--- src/rtl/mod_counter_arbiter_pkg.sv ---
// Shared constants for the round-robin arbitrated modulo counter.
`default_nettype none

package mod_counter_arbiter_pkg;

  localparam int DEFAULT_NREQ = 4;
  localparam int DEFAULT_CW   = 3;

  localparam logic [1:0] ST_IDLE = 2'd0;
  localparam logic [1:0] ST_RUN  = 2'd1;
  localparam logic [1:0] ST_DONE = 2'd2;

endpackage

`default_nettype wire

--- src/rtl/mod_counter_arbiter_rr_arbiter.sv ---
// Combinational round-robin pick: first set request at or after the pointer, wrapping.
`default_nettype none

module mod_counter_arbiter_rr_arbiter
  import mod_counter_arbiter_pkg::*;
#(
  parameter int NREQ = DEFAULT_NREQ
) (
  input  logic [NREQ-1:0]          req_i,
  input  logic [$clog2(NREQ)-1:0]  ptr_i,
  output logic [NREQ-1:0]          gnt_oh_o,
  output logic [$clog2(NREQ)-1:0]  idx_o,
  output logic                     any_req_o
);

  localparam int IW = $clog2(NREQ);

  logic [IW-1:0] w_j;
  logic          w_found;

  always_comb begin
    gnt_oh_o = '0;
    idx_o    = '0;
    w_found  = 1'b0;
    w_j      = '0;
    for (int k = 0; k < NREQ; k++) begin
      w_j = IW'((int'(ptr_i) + k) % NREQ);
      if (!w_found && req_i[w_j]) begin
        w_found       = 1'b1;
        gnt_oh_o[w_j] = 1'b1;
        idx_o         = w_j;
      end
    end
    any_req_o = w_found;
  end

endmodule

`default_nettype wire

--- src/rtl/mod_counter_arbiter.sv ---
// Shares one programmable modulo-M counter between NREQ requesters under round-robin arbitration.
`default_nettype none

module mod_counter_arbiter
  import mod_counter_arbiter_pkg::*;
#(
  parameter int NREQ = DEFAULT_NREQ,
  parameter int CW   = DEFAULT_CW
) (
  input  logic               clk,
  input  logic               rst_n,
  input  logic [NREQ-1:0]    req,
  input  logic [NREQ*CW-1:0] len,
  output logic [NREQ-1:0]    gnt,
  output logic               busy,
  output logic [CW-1:0]      cnt,
  output logic               tc,
  output logic [NREQ-1:0]    done,
  output logic               abort
);

  localparam int IW = $clog2(NREQ);

  logic [1:0]      state_q, state_d;
  logic [IW-1:0]   owner_q, owner_d;
  logic [IW-1:0]   ptr_q,   ptr_d;
  logic [CW-1:0]   mod_q,   mod_d;
  logic [CW-1:0]   cnt_q,   cnt_d;
  logic [NREQ-1:0] gnt_q,   gnt_d;
  logic [NREQ-1:0] done_q,  done_d;
  logic            abort_q, abort_d;

  logic [NREQ-1:0] w_arb_oh;
  logic [IW-1:0]   w_arb_idx;
  logic            w_arb_any;
  logic            w_tc;
  logic [IW-1:0]   w_next_ptr;

  mod_counter_arbiter_rr_arbiter #(
    .NREQ (NREQ)
  ) u_rr_arbiter (
    .req_i     (req),
    .ptr_i     (ptr_q),
    .gnt_oh_o  (w_arb_oh),
    .idx_o     (w_arb_idx),
    .any_req_o (w_arb_any)
  );

  // Modulus 0 wraps to all-ones here, which yields the full 2^CW count.
  assign w_tc       = (state_q == ST_RUN) && (cnt_q == (mod_q - CW'(1)));
  assign w_next_ptr = (owner_q == IW'(NREQ - 1)) ? '0 : owner_q + IW'(1);

  always_comb begin
    state_d = state_q;
    owner_d = owner_q;
    ptr_d   = ptr_q;
    mod_d   = mod_q;
    cnt_d   = cnt_q;
    gnt_d   = gnt_q;
    done_d  = '0;
    abort_d = 1'b0;
    case (state_q)
      ST_IDLE: begin
        if (w_arb_any) begin
          owner_d = w_arb_idx;
          mod_d   = len[int'(w_arb_idx)*CW +: CW];
          gnt_d   = w_arb_oh;
          cnt_d   = '0;
          state_d = ST_RUN;
        end
      end
      ST_RUN: begin
        // Withdrawal wins over completion, even on the terminal-count cycle.
        if (!req[owner_q]) begin
          abort_d = 1'b1;
          gnt_d   = '0;
          cnt_d   = '0;
          ptr_d   = w_next_ptr;
          state_d = ST_IDLE;
        end else if (w_tc) begin
          done_d  = gnt_q;
          gnt_d   = '0;
          cnt_d   = '0;
          state_d = ST_DONE;
        end else begin
          cnt_d = cnt_q + CW'(1);
        end
      end
      ST_DONE: begin
        ptr_d   = w_next_ptr;
        state_d = ST_IDLE;
      end
      default: begin
        gnt_d   = '0;
        cnt_d   = '0;
        state_d = ST_IDLE;
      end
    endcase
  end

  always_ff @(posedge clk) begin
    if (!rst_n) begin
      state_q <= ST_IDLE;
      owner_q <= '0;
      ptr_q   <= '0;
      mod_q   <= '0;
      cnt_q   <= '0;
      gnt_q   <= '0;
      done_q  <= '0;
      abort_q <= 1'b0;
    end else begin
      state_q <= state_d;
      owner_q <= owner_d;
      ptr_q   <= ptr_d;
      mod_q   <= mod_d;
      cnt_q   <= cnt_d;
      gnt_q   <= gnt_d;
      done_q  <= done_d;
      abort_q <= abort_d;
    end
  end

  assign gnt   = gnt_q;
  assign busy  = (state_q == ST_RUN);
  assign cnt   = cnt_q;
  assign tc    = w_tc;
  assign done  = done_q;
  assign abort = abort_q;

endmodule

`default_nettype wire

--- config.mk ---
export PLATFORM = asap7
export DESIGN_NAME = mod_counter_arbiter
export DESIGN_NICKNAME = d
export VERILOG_FILES = /design/src/rtl/mod_counter_arbiter_pkg.sv /design/src/rtl/mod_counter_arbiter_rr_arbiter.sv /design/src/rtl/mod_counter_arbiter.sv
export SDC_FILE = /design/constraint.sdc
export NUM_CORES = 1
export LEC_CHECK = 0
export BUFFER_PORTS_ARGS = -buffer_cell BUFx2_ASAP7_75t_R
export CAP_MARGIN = 0
export CORE_MARGIN = 1
export CORE_UTILIZATION = 45
export CORNER = TC
export CTS_CLUSTER_DIAMETER = 15
export DETAILED_ROUTE_END_ITERATION = 12
export HOLD_SLACK_MARGIN = 2.0
export PLACE_DENSITY = 0.71
export SETUP_SLACK_MARGIN = 20.0
export SYNTH_ARGS = -nofsm -noshare
export SYNTH_HDL_FRONTEND = slang
export SYNTH_SLANG_ARGS = --single-unit
export TNS_END_PERCENT = 30
--- constraint.sdc ---
# times in ps, capacitances in fF
create_clock -name clk -period 400 [get_ports clk]
set_input_delay 80 -clock clk [delete_from_list [all_inputs] [get_ports clk]]
set_output_delay 80 -clock clk [all_outputs]
set_load 5 [all_outputs]
* Yosys cells after proc, flatten, opt, wreduce, memory -nomap -nowiden
Cells that the tools add are included.
** Operators by class
- Add/subtract/negate cells :: 6
- Multipliers :: 1
- Div/mod/pow operators :: 0
- Magnitude comparators :: 9
- Eq/ne operators :: 7
- Shift operators :: 1
- Muxes and demuxes :: 46
- Bitwise operators :: 4
- Reduce and logical (&&, ||, !) cells :: 20
** Operator list (number)
- 2-to-1 mux 4 bit :: 7
- 2-to-1 mux 2 bit :: 9
- < comparator 2 x 3 -> 1 bit, second input constant :: 5
- 2-to-1 mux 1 bit :: 14
- OR 4 bit :: 3
- case mux 4 bit (3 select lines) :: 1
- variable part select 12 x 5 -> 3 bit :: 1
- binary-select mux 1 bit (select 2 bit) :: 5
- AND reduction 2 bit :: 5
- 2-to-1 mux 3 bit :: 3
- case mux 3 bit (3 select lines) :: 1
- demux 1 bit (select 2 bit) :: 4
- greater-or-equal comparator 2 x 1 -> 1 bit, second input constant :: 4
- logical AND 1 bit :: 8
- case mux 2 bit (2 select lines) :: 2
- adder 2 x 1 -> 2 bit, second input constant :: 2
- adder 2 bit, second input constant :: 2
- equality test 2 bit, second input constant :: 2
- multiplier 2 x 2 -> 4 bit, second input constant :: 1
- AND reduction 4 bit :: 1
- adder 3 x 1 -> 3 bit, second input constant :: 1
- equality test 3 bit :: 1
- logical NOT 1 bit :: 3
- != test 3 bit, second input constant :: 1
- other kinds (8) :: 8
** Word-level totals
- Register bits after elaboration :: 21
- Bits in latches :: 0
- Bits in writable memories :: 0
- ROM bits :: 0
- Input port bits :: 18
- Output and inout port bits :: 14
- Logic and storage cells :: 102
- Memories :: 0

* Longest topological paths before layout
- Depth after elaboration :: 14
- Mapped depth :: 7
- Gate-level depth less buffers :: 5

* By module
Synthesis repeated with hierarchy kept, for this count alone.
** Unflattened totals
- Cells, all modules :: 171
- Area, all modules :: 20.456 µm²
** By module, submodules not included
- mod_counter_arbiter :: times used 1, cells an instance 138, area each 16.752 µm², seq. area each 6.124 µm²
- mod_counter_arbiter_rr_arbiter :: times used 1, cells an instance 33, area each 3.703 µm², seq. area each 0.000 µm²

* Least setup slack after synthesis
No wires, ideal clock.
- Path type :: register to output
- From :: register cnt_q[0], in the netlist cnt[0]
- To :: output port tc
- Arrival :: 221.6 ps
- Data required time :: 320.0 ps
- Path slack :: 98.4 ps
- Cell stages (with the launch flop) :: 5
- Path buffers :: 0
- Path through :: DFFHQNx1 -> INVx1 -> AND4x1 -> OA31x2 -> AND2x2
** On the way
- Longest elaborated chain between the ends :: 2
** RTL lines
- start: declaration :: line mod_counter_arbiter.sv:28 : logic [CW-1:0] cnt_q, cnt_d;
- start signal: assignment :: line mod_counter_arbiter.sv:116 : cnt_q <= cnt_d;
- equality test 3 bit :: line mod_counter_arbiter.sv:50 : assign w_tc = (state_q == ST_RUN) && (cnt_q == (mod_q - CW'(1)));
- logical AND 1 bit :: line mod_counter_arbiter.sv:50
- end: declaration :: line mod_counter_arbiter.sv:17 : output logic tc,
No other way between the ends.

* Final worst setup path
Ends and elaborated chain as after synthesis.

==> impl_metrics.toml <==
[status]
outcome = "finished clean"

[critical_path]
critPathMaxStageDelay_ps = 69
worst_setup_path_end_kind = "output port"
cp_top_family = "flip-flops"
crit_required_ps = 320
cp_num_buf_inv = 2
slowest_stage = "DFFHQNx1"
critical_path.max_fanout = 6
critical_path_arrival_ps = 283
start_kind = "flip-flop"
criticalPathCategory = "flip-flop to output port"
crit_path_cell_trace = "INVx1 > AND4x1 > OA31x2 > AND2x2 > BUFx2"

[job]
max_cap_violations = 0

[yosys]
synth_top_area_cell = "DFFHQNx1"
synth.distinct_cells = 33
syn_inst = 185
ys_ff_latch = 21
syn_area_per_cell_um2 = 0.121
synthAdderAreaFrac = 0
synth_comb_area_leader = "compound AO/OA/AOI/OAI gates"
yosys.area_share.xor_xnor = 0.0215
synth_simple_gate_area_frac = 0.231
ys.flop_type = "DFFHQNx1"
synth_compound_area_frac = 0.366
synth_area_leaders = "DFFHQNx1 27%, OA211x2 7.3%, INVx1 5.7%"
yosys_warnings = 1
yosysSeqAreaShare = 0.274
yosys.area.top_type_share = 0.274
synth_fp_nets = 203
yosys.cell_count.top_type = "INVx1"
yosys-top-cells-count = "29 x INVx1, 21 x DFFHQNx1, 14 x OA211x2"
async_flop_share = 0
synth_area_um2 = 22.3

[clock_network]
htreeDepth = 1
tritoncts = "done"
ctsHoldBuffers = 0
clkSinkCount = 21
postCtsSetupBuffers = 0
ctsResizeCount = 0
clk_path_buf_depth = 2
numCtsBuffers = 3
cts_root_buf = "BUFx2"
cts.clk_slew.worst_paths_ps = 36
clk_latency_ps = 47

[grt]
grt_pass1_vias = 1561
grtUsageTotal = 0.0650
grt_max_degree = 14
grt_overflow = 0
grt_first_pass_wirelength_um = 673

[route]
dr_wl_m4_um = 33
drt_iter0_markers = 25
routed_via_density = 6.36
routed_wl_um = 398
drcViolationCount = 0
route.vias.total = 1653
wl_m3_um = 186
first_pass_iters = 2
antenna_left = 0
drt-m2-wl_um = 159
wl_per_cell_um = 1.53

[place]
routabilityCongestion = 0.487
place_hpwl_um = 319
port_buffers = 31
place_ws_ps = 93.6
dp_cells = 256

[floorplan]
core_area_um2 = 47.0
io_pins = 32
rows = 25
die_height_um = 9.05
die_w_um = 9.05
start_util = 0.475
die-area_um2 = 81.8

[pwr]
powerDensity_mw_per_mm2 = 9880
total_power_uw = 252
leakagePower_uw = 0.0204
ir_drop_v = 0.00172

[sta]
finalCriticalPeriod_ps = 363
fin_crit_sh = 0.908
tns_ps = 0
relSlewSlack = 0.705
finalHoldViolations = 0
setup_viol = 0
clock-skew-final_ps = 4.27
maxSlewViolCount = 0
fmax_ghz = 2.75
grt_setup_unrepaired = "false"
tightest_slew_ps = 94.2
layout_setup_ws_ps = 37.0

[final_layout]
drive_gt1_frac = 0.400
nFillCells = 255
diodes = 0
layout.cells.non_filler = 260
syn_to_final_growth_pct = 14.4
num-nets-final = 229

[min_path]
hold_path.class = "flip-flop to flip-flop"
==> layout by cell type (no fill, tap or decap), drive strengths merged, types with 3 or more instances in the layout <==
cell	count
AND2	8
AOI22	3
OR2	4
OA21	10
NOR2	9
OR3	7
AOI21	3
OAI22	5
INV	31
AND3	8
OR4	3
NAND2	11
OA31	3
OAI21	4
DFFHQN	21
BUF	36
AO21	12
AND4	3
OA211	14
==> where the power goes <==
group          internal, uW  total, uW  switching, uW  leakage (uW)
Sequential             78.3       93.8           15.5       0.00467
Combinational          58.4        122           63.2        0.0153
Clock                  18.2       37.1           18.9      0.000512
Total                   155        252           97.5        0.0204
==> sequential cells by signal (all words and copies together) (netlist names) <==
register,cells
abort,1
cnt,3
done,4
gnt,4
mod_q,3
owner_q,2
ptr_q,2
state_q,2
==> cells by family after synthesis <==
family                 Yosys count
AND/OR/NAND/NOR                 56
XOR/XNOR                         3
buffers and inverters           42
flip-flops                      21
AO/OA/AOI/OAI                   63
==> worst paths after layout <==
kind              cells past startpoint                     from  slack (ps)                  end
setup / recovery                      5      cnt[0]$_SDFFE_PN0P_          37                   tc
hold reg to reg                       1      gnt[0]$_SDFFE_PN0P_          56  gnt[0]$_SDFFE_PN0P_
setup reg to reg                      5  owner_q[1]$_SDFFE_PN0P_         127  gnt[3]$_SDFFE_PN0P_
hold / removal                        1      gnt[0]$_SDFFE_PN0P_          56  gnt[0]$_SDFFE_PN0P_
==> metal layers <==
metal,vias up,track usage,part of all wire
M7,-,0,0
M1,695,-,-
M4,20,0.0177,0.083
M2,859,0.146,0.40
M6,0,0,0
M5,0,0.0240,0.043
M3,79,0.128,0.47
==> per-stage QoR <==
stage	hold slack [ps]	utilization	area, um2
after detailed placement	57.9	0.535	25.1
after CTS	56.5	0.544	25.6
after floorplan	54.9	-	22.3
after global placement	57.6	0.535	25.1
final	56.2	0.544	25.6
after global routing	58.5	0.544	25.6
==> layout make-up <==
cell class                      instances  area [um2]  area share
Clock buffer                            4       0.423      0.0165
Inverter                               31        1.39      0.0542
Multi-Input combinational cell        122        13.8       0.541
Sequential cell                        21        6.12       0.240
Tap cell                               50        1.46      0.0570
Timing Repair Buffer                   32        2.35      0.0918
(Power assumes the default switching activity.)
